File: config.mk
export PLATFORM = ihp-sg13g2
export DESIGN_NAME = io_ready_pipe
export DESIGN_NICKNAME = d
export VERILOG_FILES = /design/src/rtl/io_pipe_pkg.sv /design/src/rtl/io_delay_line.sv /design/src/rtl/io_ready_pipe.sv
export SDC_FILE = /design/constraint.sdc
export NUM_CORES = 1
export LEC_CHECK = 0
export ABC_AREA = 0
export BUFFER_PORTS_ARGS = -buffer_cell sg13g2_buf_4
export CAP_MARGIN = 10
export CORE_MARGIN = 22
export CORE_UTILIZATION = 30
export CTS_CLUSTER_SIZE = 8
export DETAILED_ROUTE_END_ITERATION = 8
export PLACE_DENSITY = 0.68
export SETUP_SLACK_MARGIN = 0.3
export SKIP_LAST_GASP = 1
export SLEW_MARGIN = 20
export SYNTH_ARGS = -nofsm -noshare
export SYNTH_HDL_FRONTEND = slang
export SYNTH_SLANG_ARGS = --single-unit
File: constraint.sdc
create_clock -name clock -period 0.8 [get_ports clock]
set_input_delay 0 -clock clock [delete_from_list [all_inputs] [get_ports clock]]
set_output_delay 0 -clock clock [all_outputs]
set_load 0.01 [all_outputs]
File: src/rtl/io_pipe_pkg.sv
// Shared helpers for the I/O readiness pipe: port-window decode and the
// polarity of the ports' Empty/Full status bits.
package io_pipe_pkg;

  localparam logic EF_READ_HAS_DATA   = 1'b1;
  localparam logic EF_WRITE_HAS_SPACE = 1'b1;

  function automatic int unsigned port_addr_width(input int unsigned count);
    return (count > 1) ? $clog2(count) : 1;
  endfunction

  function automatic logic is_pow2(input int unsigned n);
    return (n != 0) && ((n & (n - 1)) == 0);
  endfunction

  function automatic logic io_port_hit(input int unsigned addr, input int unsigned base,
                                       input int unsigned count);
    return (addr >= base) && (addr < base + count);
  endfunction

  // Valid only because the port window base is aligned to the port count.
  function automatic int unsigned io_port_index(input int unsigned addr, input int unsigned count);
    return addr & (count - 1);
  endfunction

endpackage

File: src/rtl/io_delay_line.sv
// Generic WIDTH x DEPTH shift register; synchronous reset clears every stage
// so nothing in flight survives a reset.
module io_delay_line #(
  parameter int unsigned WIDTH = 8,
  parameter int unsigned DEPTH = 6
) (
  input  logic             clock,
  input  logic             reset,
  input  logic [WIDTH-1:0] d_i,
  output logic [WIDTH-1:0] q_o
);

  logic [WIDTH-1:0] stage_q [DEPTH];

  always_ff @(posedge clock) begin
    if (reset) begin
      for (int i = 0; i < DEPTH; i++) stage_q[i] <= '0;
    end else begin
      stage_q[0] <= d_i;
      for (int i = 1; i < DEPTH; i++) stage_q[i] <= stage_q[i-1];
    end
  end

  assign q_o = stage_q[DEPTH-1];

endmodule

File: src/rtl/io_ready_pipe.sv
// I/O readiness and handshake unit for one data-memory side. Optional per-thread
// stall counters are built when IO_STALL_COUNT_EN is defined.
module io_ready_pipe
  import io_pipe_pkg::*;
#(
  parameter int unsigned WORD_WIDTH         = 36,
  parameter int unsigned ADDR_WIDTH         = 10,
  parameter int unsigned IO_PORT_COUNT      = 4,
  parameter int unsigned IO_PORT_BASE_ADDR  = 1020,
  parameter int unsigned PIPE_DEPTH         = 6,
  parameter int unsigned THREAD_COUNT       = 8,
  parameter int unsigned THREAD_COUNT_WIDTH = 3,
  parameter int unsigned STALL_COUNT_WIDTH  = 16
) (
  input  logic                                clock,
  input  logic                                reset,
  input  logic                                in_valid,
  input  logic                                in_cancel,
  input  logic [ADDR_WIDTH-1:0]               read_addr,
  input  logic [ADDR_WIDTH-1:0]               write_addr,
  input  logic [IO_PORT_COUNT-1:0]            io_read_EF,
  input  logic [IO_PORT_COUNT-1:0]            io_write_EF,
  input  logic [IO_PORT_COUNT*WORD_WIDTH-1:0] io_read_data,
  input  logic [WORD_WIDTH-1:0]               write_data_in,
  output logic [IO_PORT_COUNT-1:0]            io_rden,
  output logic [IO_PORT_COUNT-1:0]            io_wren,
  output logic [IO_PORT_COUNT*WORD_WIDTH-1:0] io_write_data,
  output logic [WORD_WIDTH-1:0]               read_data,
  output logic                                ior,
  output logic                                ior_previous,
  output logic                                cancel_previous,
  output logic [THREAD_COUNT_WIDTH-1:0]       thread_id,
  input  logic [THREAD_COUNT_WIDTH-1:0]       stall_thread_sel,
  output logic [STALL_COUNT_WIDTH-1:0]        stall_count
);

  localparam int unsigned PORT_ADDR_WIDTH = port_addr_width(IO_PORT_COUNT);
  localparam int unsigned DL_WIDTH        = 4 + PORT_ADDR_WIDTH;

  if (!is_pow2(IO_PORT_COUNT) || IO_PORT_COUNT < 2) begin : g_bad_port_count
    $error("io_ready_pipe: IO_PORT_COUNT must be a power of two and at least 2");
  end
  if ((IO_PORT_BASE_ADDR % IO_PORT_COUNT) != 0) begin : g_bad_base_addr
    $error("io_ready_pipe: IO_PORT_BASE_ADDR must be aligned to IO_PORT_COUNT");
  end
  if (PIPE_DEPTH < 1) begin : g_bad_depth
    $error("io_ready_pipe: PIPE_DEPTH must be at least 1");
  end

  logic                          read_hit_d, write_hit_d, ior_d;
  logic [PORT_ADDR_WIDTH-1:0]    rport_d, wport_d;
  logic                          valid_q, cancel_q, ior_q, read_hit_q, write_hit_q;
  logic [PORT_ADDR_WIDTH-1:0]    rport_q, wport_q;
  logic [THREAD_COUNT_WIDTH-1:0] thread_id_q, thread_id_d;
  logic [WORD_WIDTH-1:0]         read_data_q;
  logic [WORD_WIDTH-1:0]         rd_word [IO_PORT_COUNT];
  logic [DL_WIDTH-1:0]           dl_in, dl_out;
  logic                          dl_valid, dl_cancel, dl_ior, dl_hit;
  logic [PORT_ADDR_WIDTH-1:0]    dl_wport;
  logic                          rden_any, wren_any;

  always_comb begin
    read_hit_d  = io_port_hit(32'(read_addr), IO_PORT_BASE_ADDR, IO_PORT_COUNT);
    write_hit_d = io_port_hit(32'(write_addr), IO_PORT_BASE_ADDR, IO_PORT_COUNT);
    rport_d     = PORT_ADDR_WIDTH'(io_port_index(32'(read_addr), IO_PORT_COUNT));
    wport_d     = PORT_ADDR_WIDTH'(io_port_index(32'(write_addr), IO_PORT_COUNT));
    // Empty slots are never held back.
    ior_d = !in_valid ||
            ((!read_hit_d || (io_read_EF[rport_d] == EF_READ_HAS_DATA)) &&
             (!write_hit_d || (io_write_EF[wport_d] == EF_WRITE_HAS_SPACE)));
    thread_id_d = (thread_id_q == THREAD_COUNT_WIDTH'(THREAD_COUNT - 1)) ? '0
                                                                         : thread_id_q + 1'b1;
  end

  for (genvar p = 0; p < IO_PORT_COUNT; p++) begin : g_rd_word
    assign rd_word[p] = io_read_data[p*WORD_WIDTH +: WORD_WIDTH];
  end

  always_ff @(posedge clock) begin
    if (reset) begin
      valid_q     <= 1'b0;
      cancel_q    <= 1'b0;
      ior_q       <= 1'b0;
      read_hit_q  <= 1'b0;
      write_hit_q <= 1'b0;
      rport_q     <= '0;
      wport_q     <= '0;
      thread_id_q <= '0;
      read_data_q <= '0;
    end else begin
      valid_q     <= in_valid;
      cancel_q    <= in_cancel;
      ior_q       <= ior_d;
      read_hit_q  <= read_hit_d;
      write_hit_q <= write_hit_d;
      rport_q     <= rport_d;
      wport_q     <= wport_d;
      thread_id_q <= thread_id_d;
      read_data_q <= rd_word[rport_q];
    end
  end

  assign dl_in = {valid_q, cancel_q, ior_q, write_hit_q, wport_q};

  io_delay_line #(
    .WIDTH (DL_WIDTH),
    .DEPTH (PIPE_DEPTH)
  ) u_delay_line (
    .clock (clock),
    .reset (reset),
    .d_i   (dl_in),
    .q_o   (dl_out)
  );

  assign {dl_valid, dl_cancel, dl_ior, dl_hit, dl_wport} = dl_out;

  // An instruction with IOR low is annulled and re-issued, so it raises no enables.
  assign rden_any = valid_q && !cancel_q && ior_q && read_hit_q;
  assign wren_any = dl_valid && !dl_cancel && dl_ior && dl_hit;

  always_comb begin
    io_rden = '0;
    io_wren = '0;
    for (int p = 0; p < IO_PORT_COUNT; p++) begin
      io_rden[p] = rden_any && (rport_q == PORT_ADDR_WIDTH'(p));
      io_wren[p] = wren_any && (dl_wport == PORT_ADDR_WIDTH'(p));
    end
  end

  assign io_write_data   = {IO_PORT_COUNT{write_data_in}};
  assign read_data       = read_data_q;
  assign ior             = ior_q;
  assign ior_previous    = dl_ior;
  assign cancel_previous = dl_cancel;
  assign thread_id       = thread_id_q;

`ifdef IO_STALL_COUNT_EN
  logic [STALL_COUNT_WIDTH-1:0] stall_cnt_q [THREAD_COUNT];
  logic [STALL_COUNT_WIDTH-1:0] stall_count_q;

  always_ff @(posedge clock) begin
    if (reset) begin
      for (int i = 0; i < THREAD_COUNT; i++) stall_cnt_q[i] <= '0;
      stall_count_q <= '0;
    end else begin
      if (valid_q && !cancel_q && !ior_q && (stall_cnt_q[thread_id_q] != '1))
        stall_cnt_q[thread_id_q] <= stall_cnt_q[thread_id_q] + 1'b1;
      stall_count_q <= stall_cnt_q[stall_thread_sel];
    end
  end

  assign stall_count = stall_count_q;
`else
  logic unused_stall_sel;
  assign unused_stall_sel = ^stall_thread_sel;
  assign stall_count      = '0;
`endif

endmodule

Word level (Yosys, flattened, before mapping)
Memory sizes are Yosys's and may differ from the RTL's. Index checks and enable logic that the tools add are counted.

Bitwise operators: 7. Add/sub/neg operators: 1. Reduce and logical (&&, ||, !) cells: 26. Eq/ne operators: 7. Muxes and demuxes: 16. $lt $le $gt $ge: 5.

Operators by type and width (count): binary-select mux 36 bit (select 2 bit) (1); 2-to-1 mux 36 bit (2); 2-to-1 mux 6 bit (6); >= comparator 10 bit (second input constant) (2); logical AND 1 bit (15); == test 2 bit (second input constant) (4); less-than comparator 2 x 3 -> 1 bit (second input constant) (2); OR 1 bit (6); logical NOT 1 bit (5); 2-to-1 mux 1 bit (5); binary-select mux 1 bit (select 2 bit) (2); == test 2 x 1 -> 1 bit (second input constant) (2); logical NOT 2 bit (2); adder 3 x 1 -> 3 bit (second input constant) (1); == test 3 bit (second input constant) (1); >= comparator 3 bit (second input constant) (1); logical OR 1 bit (3); NOT 2 -> 3 bit (1); OR reduction 2 bit (1).

Input port bits: 215. Memory bits (writable): 36. Output and inout bits: 210. Logic and storage cells: 72. Memories kept: 1. Bits in registers: 48.

Memories: u_delay_line.stage_q (words 6, bits a word 6, rd ports 6, clocked after memory_dff 0, write ports 6, RTL line io_delay_line.sv:13) `logic [WIDTH-1:0] stage_q [DEPTH];`.

Logic depth before layout (Yosys ltp)
Gate-level depths: netlist of the first run. An unclocked memory read counts as a cell.

Depth after elaboration: 6. Mapped depth: 5. Depth with buffers taken out: 3.

By module
From an unflattened synthesis of the first run, not the netlist that was laid out.

Cells, all modules: 420. Area, all modules: 8516.8 um2.

By module, submodules not included: io_ready_pipe (area each 6085.5 um2, instances 1, seq. area each 2351.5 um2, cells an instance 337); io_delay_line (area each 2431.3 um2, instances 1, seq. area each 1763.6 um2, cells an instance 83).

Worst setup path before layout of the first run
Ideal clock, no wire load.

Path type: reg-to-reg. Start point: reg rport_q[1]. End point: reg read_data_q[10] (netlist: read_data[10]). Required time: 678 ps. Slack: 27 ps. Buffers on the path: 2. Arrival time: 650 ps. Clock period less this slack: 773 ps. Cell stages (with the launch flop): 5. Library setup time: 122 ps. Cell sequence: dfrbpq_1 -> buf_16 -> buf_16 -> mux4_1 -> nor2b_1.

Longest elaborated chain between the ends: 4.

Ends and longest elaborated chain: from (decl) (RTL line io_ready_pipe.sv:53) `logic [PORT_ADDR_WIDTH-1:0] rport_q, wport_q;`; from (signal assigned) (RTL line io_ready_pipe.sv:96) `rport_q <= rport_d;`; NOT 2 -> 3 bit (not written as such) (RTL line io_ready_pipe.sv:99) `read_data_q <= rd_word[rport_q];`; binary-select mux 36 bit (select 2 bit) (RTL line io_ready_pipe.sv:99); 2-to-1 mux 36 bit (not written as such) (2 in a row) (RTL line io_ready_pipe.sv:99); to (signal assigned) (RTL line io_ready_pipe.sv:99); to (decl) (RTL line io_ready_pipe.sv:55) `logic [WORD_WIDTH-1:0] read_data_q;`.

No other way between the ends. The select of a mux whose other input is x is not followed. A chain may end at the register's enable or synchronous reset.

Worst setup path in the final report of the first run
Start point: reg rport_q[0]. End point: out io_rden[2].

Longest elaborated chain between the ends: 2.

Ends and longest elaborated chain: == test 2 bit (RTL line io_ready_pipe.sv:125) `io_rden[p] = rden_any && (rport_q == PORT_ADDR_WIDTH'(p));`; logical AND 1 bit (RTL line io_ready_pipe.sv:125); to (decl) (RTL line io_ready_pipe.sv:25) `output logic [IO_PORT_COUNT-1:0] io_rden,`.

No other way between the ends.

==> metrics, run 1 <==
fraction of the mapped netlist area in simple logic gates 11.4%; minimum clock period 0.979 ns; Hold Slack -0.105 ns; run status finished with violations; worst hold path startpoint read_addr[5]; area of all placed cells without fillers 13,100 um^2; sequential standard cell area 4170 um^2; max-slew violation count 0; most used flip-flop cell after synthesis dfrbpq_1; via density per instance 4.77; xor-xnor portion of the synthesized cell area 0.354%; slowest stage cell, crit path dfrbpq_2; number of buffers on the longest clock path 2; Worst R2R Path Depth 7; worst hold-check path type primary input to flop; global-route wire length before repair 30,000 um; Hold Crit Depth 3; startpoint type of the worst setup path flop; placed cell area 11,200 um^2; worst rel slew slack 91.8%; Clock H-tree levels 4; sink count of the clock tree 84; nets 858; detailed placer's ending HPWL 18,500 um; Placer Congestion 0.641; overall routed net length 21,400 um; boundary pin count 425; register-to-register setup slack -0.16 ns; r2r endpoint read_data[12]; Worst Hold End read_hit_q; ratio of cells with drive above 1 in the final layout 50.5%; largest voltage drop on the vdd net 15.0 mV; number of clock buffers inserted by TritonCTS 17; clk root buf buf_8; data arrival time at the worst-slack endpoint 0.98 ns; number of max-fanout violations in the final report 1; Cell Rows 43; die boundary width 209 um; total of flip-flops plus latches after synthesis 84; number of design rule violations left after detail routing 0; number of antenna violations at the first check in global routing 0; pin count of the biggest net entering global routing 17; pwr/cell area 923 nW/um^2; effective utilization at floorplan 30.6%; mapped cell area 8200 um^2; Avg Synthesized Cell Area 19.9 um^2; crit path kind flop to primary output; worst-margin pin slew 0.205 ns; max frequency 1.02 GHz; Crit Path Max Fanout 4; leakage power 1.00 uW; least setup slack across all paths after layout -0.179 ns; inserted tap cell count 0; number of violations of the max-capacitance limit 0; worst flop-to-flop path startpoint rport_q[0]; total number of yosys warnings 2; number of standard cells in the layout, taps in and fillers out 656; number of global-route vias before repair 3,583; TritonCTS clock tree built; via count 3,128; post-synthesis mux area share 17.6%; complex-gate fraction of the synthesized area 0%; overall fraction of global-route tracks in use 6.47%; count of TritonRoute iterations in the first routing pass 4; routed wire length per instance 32.7 um; worst setup path startpoint rport_q[0]; antenna-violating nets left 0; Clk Latency, worst-skew pair 0.30 ns; element type at the critical path end primary output; setup violation total in the final timing report 40; worst clock skew 0.0124 ns; total gr overflow 0; unrepaired setup endpoints after global routing true; share of synthesized area occupied by flip-flops and latches 50.2%; area of the multi-input gates 2550 um^2; count of distinct cell types in the synthesized netlist 20; largest stage delay on the critical path 0.19 ns; core area 26,800 um^2; die area 43,800 um^2; count of fill cells added during filler insertion 1,490; largest family of logic cells by synthesized area buffers and inverters; Iteration-0 DRC Markers 108; violations in the final reports negative hold slack, max-fanout violations, negative setup slack; total power draw 12,100 uW; placed cells 595; die outline height 209 um; CP Cell Sequence buf_8, buf_16, buf_1, nor4_2, buf_4; period utilisation layout 122%; number of instances in the synthesized netlist 413; Final Hold Vio Count 2; number of antenna repair diodes 0; clock transition at the registers of the reported paths 0.03 ns; Area growth syn-to-layout 59.9%; number of I/O port buffers 225; CP Data Required Time 0.80 ns
==> layer usage <==
| layer | GRT usage (%) | wire (um) | share of wire, % |
|---|---|---|---|
| Metal3 | 10.4 | 9670 | 45 |
| Metal4 | 0.815 | 586 | 2.7 |
| Metal5 | 0 | 2 | 0.0093 |
| Metal2 | 15.3 | 11200 | 52 |
==> through the flow <==
step,worst slack [ns],TNS (ns),utilization (%)
finish,-0.179,-4.44,48.9
global route,-0.215,-6.54,48.9
CTS,-0.198,-4.99,47.8
detailed placement,-0.0737,-1.06,41.8
global placement,-0.0490,-0.617,41.8
floorplan,0.0532,0,-
==> logic make-up after synthesis <==
family	count (synthesis)
flip-flops	84
XOR/XNOR	2
other	2
AND/OR/NAND/NOR	102
buffers and inverters	185
multiplexers	38
==> repair_timing <==
| item | CTS | global route |
|---|---|---|
| endpoints found under the hold margin | 16 | 4 |
| endpoints found under the setup margin | 87 | 128 |
| gates cloned | 0 | 0 |
| setup buffers | 12 | 6 |
| pin swaps | 2 | 2 |
| hold buffers | 8 | 3 |
| resized for setup | 69 | 42 |
==> cell type report <==
| class | count | area share, % |
|---|---|---|
| inverter | 6 | 0.456 |
| multi-input combinational | 142 | 19.4 |
| sequential | 84 | 31.8 |
| clock buffer | 20 | 5.88 |
| timing repair buffer | 292 | 36.5 |
| tie | 100 | 5.53 |
| clock inverter | 12 | 0.498 |
==> registers in the layout, indices dropped and copies added (netlist names) <==
signal                count
read_data                36
u_delay_line.stage_q     36
thread_id                 3
rport_q                   2
wport_q                   2
cancel_q                  1
ior                       1
read_hit_q                1
valid_q                   1
write_hit_q               1
==> worst max path at each step <==
stage | endpoint | slack (ns) | depth (start not counted)
3_3_place_gp | read_data[31] | -0.05 | 4
5_1_grt | io_rden[3] | -0.21 | 6
4_1_cts | io_rden[3] | -0.20 | 6
2_1_floorplan | read_data[10] | 0.05 | 4
6_report | io_rden[2] | -0.18 | 5
3_5_place_dp | read_data[4] | -0.07 | 3
==> Yosys cell counts (2+ instances only) <==
cell type,n,area [um^2]
nand4_1,5,54.4
nor2b_1,77,699
nor2_1,4,29.0
nor4_1,6,65.3
nand2_1,2,14.5
buf_1,168,1220
nor3_1,7,63.5
buf_16,8,363
inv_1,5,27.2
dfrbpq_1,84,4120
mux4_1,38,1450
==> power by group <==
part           internal, uW  total [uW]  switching, uW
clock network          3080        4450           1370
registers              5930        6000           72.0
logic                  1190        1650            459
==> worst max-delay path, delay by kind of cell, from the launching register on <==
family	cells	cell delay (ns)
buf+inv	4	0.36
flops	1	0.19
simple gates	1	0.14
==> placed cells by master, fill, tap and decap left out <==
| master | instances |
|---|---|
| buf_4 | 191 |
| mux4_1 | 38 |
| buf_8 | 49 |
| nor3_1 | 3 |
| nor4_1 | 1 |
| nand2b_1 | 1 |
| tielo | 16 |
| inv_1 | 15 |
| dfrbpq_2 | 29 |
| buf_16 | 26 |
| buf_1 | 25 |
| nor2b_2 | 11 |
| tiehi | 84 |
| dfrbpq_1 | 55 |
| inv_2 | 1 |
| nand4_1 | 5 |
| xor2_1 | 1 |
| nor2b_1 | 66 |
| inv_8 | 2 |
| dlygate4sd1_1 | 1 |
| nand2_2 | 2 |
| nor2_1 | 3 |
| nor3_2 | 4 |
| buf_2 | 10 |
| xnor2_1 | 1 |
| dlygate4sd3_1 | 10 |
| nor4_2 | 5 |
| nor2_2 | 1 |
Note: power is estimated with default switching activity, not from simulation.
==> run 2: changes to the inputs <==
--- a/config.mk
+++ b/config.mk
@@ -13,6 +13,7 @@
 export CTS_CLUSTER_SIZE = 8
 export DETAILED_ROUTE_END_ITERATION = 8
 export PLACE_DENSITY = 0.68
+export REMOVE_ABC_BUFFERS = 1
 export SETUP_SLACK_MARGIN = 0.3
 export SKIP_LAST_GASP = 1
 export SLEW_MARGIN = 20
==> run 2 against run 1 <==
The run still ends with negative hold slack, max-fanout violations, negative setup slack unresolved. Largest cell class unchanged. Via count increased by 11%. Critical path type is now flop to flop. Sequential cell count did not move. Clock-buffer cell count decreased by 3. Critical path depth is 1 higher. Routed wire length increased by 23%. Final cell count shrank 0.46%. Global-route usage up 1.5 points. Worst setup slack gained 0.036 ns. Sequential share of layout area about the same. Highest routed layer unchanged. Non-clock buffer count unchanged. Critical endpoint is now read_data[16]. First-iteration DRC count grew 39%.
==> metrics, run 2 (synthesized netlist as in run 1, its figures left out) <==
crit path kind flop to flop; largest voltage drop on the vdd net 5.21 mV (-65%); Crit Path Max Fanout 4 (unchanged); startpoint type of the worst setup path flop; via density per instance 5.30 (+11%); Final Hold Vio Count 3 (+1); worst-margin pin slew 0.225 ns (+0.0203 ns); worst rel slew slack 91.0% (-0.81 points); ratio of cells with drive above 1 in the final layout 50.4% (-0.074 points); global-route wire length before repair 35,800 um (+19%); WP depth 6 (+1); Worst Hold End read_hit_q; TritonCTS clock tree built; CP Cell Sequence buf_8, buf_16, buf_1, buf_16, mux4_1, nor2b_1; Worst path top cell family by delay buffers and inverters; most common cell after layout, fill and taps aside buf_4; number of global-route vias before repair 3,993 (+11%); worst setup path startpoint rport_q[1]; data arrival time at the worst-slack endpoint 1.12 ns (+0.14 ns); Cell Rows 43 (unchanged); placed cell area 11,200 um^2 (-0.23%); max-slew violation count 0 (unchanged); CP Data Required Time 0.98 ns (+0.18 ns); leakage power 1.01 uW (+0.52%); number of antenna repair diodes 0 (unchanged); total gr overflow 0 (unchanged); r2r endpoint read_data[16]; Hold Crit Depth 3 (unchanged); unrepaired setup endpoints after global routing true; cell type with the highest occurrence count on the critical path buf_16; Clock H-tree levels 4 (unchanged); pwr/cell area 919 nW/um^2 (-0.33%); die outline height 209 um (unchanged); routed wire length per instance 40.3 um (+23%); total power draw 12,000 uW (-0.56%); worst clock skew 0.00390 ns (-0.00853 ns); buffers and inverters on the worst path 4 (unchanged); sink count of the clock tree 84 (unchanged); top library cells by usage in the layout, fill and taps aside buf_4, tiehi, nor2b_1, dfrbpq_1, buf_8; register-to-register setup slack -0.14 ns (+0.02 ns); worst hold-check path type primary input to flop; boundary pin count 425 (unchanged); inserted tap cell count 0 (unchanged); number of violations of the max-capacitance limit 0 (unchanged); slowest stage cell, crit path mux4_1; number of I/O port buffers 225 (unchanged); overall routed net length 26,300 um (+23%); total negative slack -5.15 ns (-0.708 ns); number of max-fanout violations in the final report 1 (unchanged); overall fraction of global-route tracks in use 7.97% (+1.5 points); via count 3,460 (+11%); Worst R2R Path Depth 6 (-1); largest stage delay on the critical path 0.21 ns (+0.02 ns); antenna-violating nets left 0 (unchanged); Hold Slack -0.123 ns (-0.0182 ns); least setup slack across all paths after layout -0.143 ns (+0.0361 ns); routed length on Metal2 11,800 um (+5.4%); clk root buf buf_8; effective utilization at floorplan 30.6% (unchanged); number of antenna violations at the first check in global routing 0 (unchanged); Iteration-0 DRC Markers 150 (+39%); minimum clock period 0.943 ns (-0.0361 ns); element type at the critical path end flop; number of buffers on the longest clock path 2 (unchanged); Clk Latency, worst-skew pair 0.30 ns (about the same); die boundary width 209 um (unchanged); placed cells 595 (unchanged); Placer Congestion 0.633 (-1.2%); max frequency 1.06 GHz (+3.8%); pin count of the biggest net entering global routing 17 (unchanged); period utilisation layout 118% (-4.5 points); number of design rule violations left after detail routing 0 (unchanged); violations in the final reports negative hold slack, max-fanout violations, negative setup slack; detailed placer's ending HPWL 22,200 um (+21%); die area 43,800 um^2 (unchanged); Area growth syn-to-layout 59.6%; Metal3 WL 12,100 um (+25%); number of standard cells in the layout, taps in and fillers out 653 (-0.46%); Routed Metal4 length 368 um (-37%); worst flop-to-flop path startpoint rport_q[1]; worst hold path startpoint read_addr[5]; number of clock buffers inserted by TritonCTS 17 (unchanged); nets 858 (unchanged); run status finished with violations; clock transition at the registers of the reported paths 0.03 ns (about the same); setup violation total in the final timing report 44 (+10%); area of all placed cells without fillers 13,100 um^2 (-0.22%); count of TritonRoute iterations in the first routing pass 4 (unchanged); core area 26,800 um^2 (unchanged)
## run 2: repair_timing
item                                    in CTS  in global routing
endpoints found under the setup margin      87                123
setup buffers                               13                  7
gates cloned                                 0                  0
hold endpoints to repair                    12                  4
resized for setup                           82                 39
pin swaps                                    2                  2
hold buffers                                 8                  1
## run 2: layer usage
| metal | vias to the layer above | GRT usage [%] | share of wire [%] |
|---|---|---|---|
| Metal5 | - | 2.24 | 7.9 |
| Metal4 | 121 | 0.121 | 1.4 |
| Metal3 | 121 | 13.4 | 46 |
| Metal2 | 1519 | 16.2 | 45 |
| Metal1 | 1699 | - | - |
## run 2: worst max-delay path by stage
stage	slack (ns)	end
after floorplan	-0.86	read_data[0]
final	-0.14	read_data[16]
after global placement	0.005	read_data[8]
after global routing	-0.21	io_rden[3]
after CTS	-0.17	io_rden[3]
after detailed placement	-0.03	read_data[14]
## run 2: cell type report
cell class                 count  area, um^2
clock buffer                  17         749
inverter                       6        50.8
tie                          100         726
sequential                    84        4160
fill                        1466       13700
timing repair buffer         292        4800
clock inverter                12        65.3
multi-input combinational    142        2540
## run 2: worst min-delay path, delay by kind of cell
| family | cells | cell delay, ns |
|---|---|---|
| buf+inv | 1 | 0.06 |
| simple gates | 2 | 0.09 |
## run 2: metrics by stage
stage | hold slack [ns] | utilization [%] | setup slack, ns
floorplan | 0 | - | -0.857
global placement | 0.000582 | 41.7 | 0.00527
detailed placement | 0.000582 | 41.7 | -0.0297
CTS | -0.140 | 47.7 | -0.169
global route | -0.149 | 48.8 | -0.207
finish | -0.123 | 48.8 | -0.143
## run 2: power breakdown
part	switching (uW)	total, uW	internal, uW
clock network	1360	4400	3040
registers	64.6	6000	5930
logic	449	1640	1190
total	1880	12000	10200
==> run 3: changes to the inputs <==
--- a/config.mk
+++ b/config.mk
@@ -8,6 +8,7 @@
 export ABC_AREA = 0
 export BUFFER_PORTS_ARGS = -buffer_cell sg13g2_buf_4
 export CAP_MARGIN = 10
+export CORE_ASPECT_RATIO = 1.5
 export CORE_MARGIN = 22
 export CORE_UTILIZATION = 30
 export CTS_CLUSTER_SIZE = 8
==> run 3 against run 2 <==
The run still ends with negative hold slack, max-fanout violations, negative setup slack unresolved. Combinational power about the same. Clock power about the same. Worst hold slack improved by 0.0061 ns. Highest routed layer unchanged.
==> metrics, run 3 (synthesized netlist as in run 1, its figures left out) <==
clk root buf buf_8; effective utilization at floorplan 30.4% (-0.21 points); Post-CTS Hold Buffers 9 (+1); Worst Hold End read_hit_q; least setup slack across all paths after layout -0.146 ns (-0.00278 ns); run status finished with violations; Clock H-tree levels 4 (unchanged); reported net switching power 1840 uW (-1.7%); number of clock buffers inserted by TritonCTS 17 (unchanged); Cell Rows 53 (+23%); CP Data Required Time 0.98 ns (about the same); max frequency 1.06 GHz (-0.29%); overall fraction of global-route tracks in use 7.71% (-0.26 points); Iteration-0 DRC Markers 102 (-32%); WP depth 6 (unchanged); worst clock skew 0.00426 ns (+0.000360 ns); largest stage delay on the critical path 0.23 ns (+0.02 ns); worst hold path startpoint read_addr[5]; worst hold-check path type primary input to flop; sink count of the clock tree 84 (unchanged); nets 859 (+0.12%); element type at the critical path end flop; switching power share of the total 15.4% (-0.23 points); die boundary width 179 um (-14%); number of max-fanout violations in the final report 1 (unchanged); routed wire length per instance 39.6 um (-1.6%); sequential share of power 50.0% (+0.2 points); boundary pin count 425 (unchanged); Final Hold Vio Count 2 (-1); logic gate share of total power 13.6% (about the same); worst-margin pin slew 0.167 ns (-0.0581 ns); most common cell after layout, fill and taps aside buf_4; worst flop-to-flop path startpoint rport_q[1]; period utilisation layout 118% (+0.35 points); number of I/O port buffers 225 (unchanged); setup violation total in the final timing report 43 (-2.3%); inserted tap cell count 0 (unchanged); total gr overflow 0 (unchanged); max-slew violation count 0 (unchanged); Hold Crit Depth 3 (unchanged); number of violations of the max-capacitance limit 0 (unchanged); die area 44,100 um^2 (+0.68%); overall routed net length 25,900 um (-1.4%); data arrival time at the worst-slack endpoint 1.12 ns (about the same); minimum clock period 0.946 ns (+0.00278 ns); Crit Path Max Fanout 8 (+4); largest voltage drop on the vdd net 12.5 mV (+140%); pin count of the biggest net entering global routing 17 (unchanged); core area 27,000 um^2 (+0.68%); count of TritonRoute iterations in the first routing pass 4 (unchanged); worst rel slew slack 93.3% (+2.3 points); placed cells 592 (-0.50%); clock share of power 36.4% (about the same); leakage power 1.02 uW (+1.3%); unrepaired setup endpoints after global routing true; via density per instance 5.05 (-4.7%); die outline height 247 um (+18%); r2r endpoint read_data[31]; startpoint type of the worst setup path flop; number of antenna repair diodes 0 (unchanged); Clk Latency, worst-skew pair 0.29 ns (about the same); area of all placed cells without fillers 13,100 um^2 (about the same); ratio of cells with drive above 1 in the final layout 50.8% (+0.38 points); number of buffers on the longest clock path 2 (unchanged); CP Cell Sequence buf_8, buf_1, buf_8, buf_16, mux4_1, nor2b_2; crit path kind flop to flop; buffers and inverters on the worst path 4 (unchanged); number of antenna violations at the first check in global routing 0 (unchanged); slowest stage cell, crit path mux4_1; Worst path top cell family by delay buffers and inverters; top library cells by usage in the layout, fill and taps aside buf_4, tiehi, nor2b_1, dfrbpq_1, buf_8; placed cell area 11,000 um^2 (-1.5%); number of design rule violations left after detail routing 0 (unchanged); number of standard cells in the layout, taps in and fillers out 654 (+0.15%); cell type with the highest occurrence count on the critical path buf_8; cell-internal power 10,200 uW (about the same); via count 3,302 (-4.6%); number of global-route vias before repair 3,771 (-5.6%); TritonCTS clock tree built; antenna-violating nets left 0 (unchanged); clock transition at the registers of the reported paths 0.03 ns (about the same); Worst R2R Path Depth 6 (unchanged); global-route wire length before repair 34,400 um (-4.1%); Placer Congestion 0.622 (-1.8%); Hold Slack -0.117 ns (+0.00612 ns); detailed placer's ending HPWL 22,500 um (+1.1%); Area growth syn-to-layout 59.7% (about the same); pwr/cell area 917 nW/um^2 (-0.29%); register-to-register setup slack -0.15 ns (about the same); violations in the final reports negative hold slack, max-fanout violations, negative setup slack
==> run 3: cell count changes in the layout (fill, tap and decap cells not counted), moves of 2 or more <==
| cell | previous run | this run |
|---|---|---|
| inv_2 | 0 | 2 |
| nor2b_1 | 65 | 68 |
| dfrbpq_1 | 58 | 53 |
| dfrbpq_2 | 26 | 31 |
| buf_8 | 49 | 52 |
| nor2b_2 | 12 | 9 |
==> run 3: final cells by class <==
class	count	area, um^2
Clock buffer	17	749
Multi-Input combinational cell	142	2530
Timing Repair Buffer	293	4820
Sequential cell	84	4170
Clock inverter	12	65.3
Fill cell	1471	13900
Inverter	6	36.3
Tie cell	100	726
==> run 3: worst max path at each step <==
stage | start | end
after CTS | rport_q[0] | io_rden[1]
after floorplan | rport_q[1] | read_data[0]
final | rport_q[1] | read_data[31]
after global routing | rport_q[0] | io_rden[0]
after global placement | rport_q[0] | read_data[22]
after detailed placement | rport_q[0] | read_data[9]
==> run 3: repair_timing <==
item | CTS | global route
endpoints found under the setup margin | 88 | 95
pin swaps | 5 | 2
endpoints found under the hold margin | 17 | 2
gates resized for setup | 95 | 40
setup buffers | 15 | 9
gates cloned | 0 | 0
==> run 3: per-layer routing <==
metal   vias up  routed length, um  GRT usage, %
Metal1     1698                  -             -
Metal2     1438              12000          16.2
Metal3       81              11700          12.5
Metal4       85                300         0.212
Metal5        -               1890          2.08
==> run 3: worst reg2reg max path, stage delays in order, from the launching register on <==
cell	delay [ns]
dfrbpq_2	0.19
buf_8	0.08
buf_1	0.08
buf_8	0.08
buf_16	0.08
mux4_1	0.23
nor2b_2	0.09
==> run 3: power by group through the flow <==
| stage | clock, uW | sequential, uW | combinational [uW] |
|---|---|---|---|
| floorplan | 0 | 6060 | 443 |
| global placement | 0 | 5990 | 1310 |
| detailed placement | 0 | 6000 | 1330 |
| CTS | 4500 | 5990 | 1560 |
| global route | 4650 | 6020 | 1740 |
| finish | 4370 | 6010 | 1640 |
==> run 3: metrics by stage <==
stage	worst slack, ns	TNS [ns]	utilization (%)	power, uW	hold WS [ns]
after floorplan	-0.857	-31.75	-	6500	0
after global placement	-0.0537	-0.906	40.8	7300	0.000917
after detailed placement	-0.0632	-1.07	40.8	7330	0.000917
after CTS	-0.159	-2.54	47.2	12000	-0.139
after global routing	-0.213	-5.62	48.5	12400	-0.125
final	-0.146	-3.54	48.5	12000	-0.117
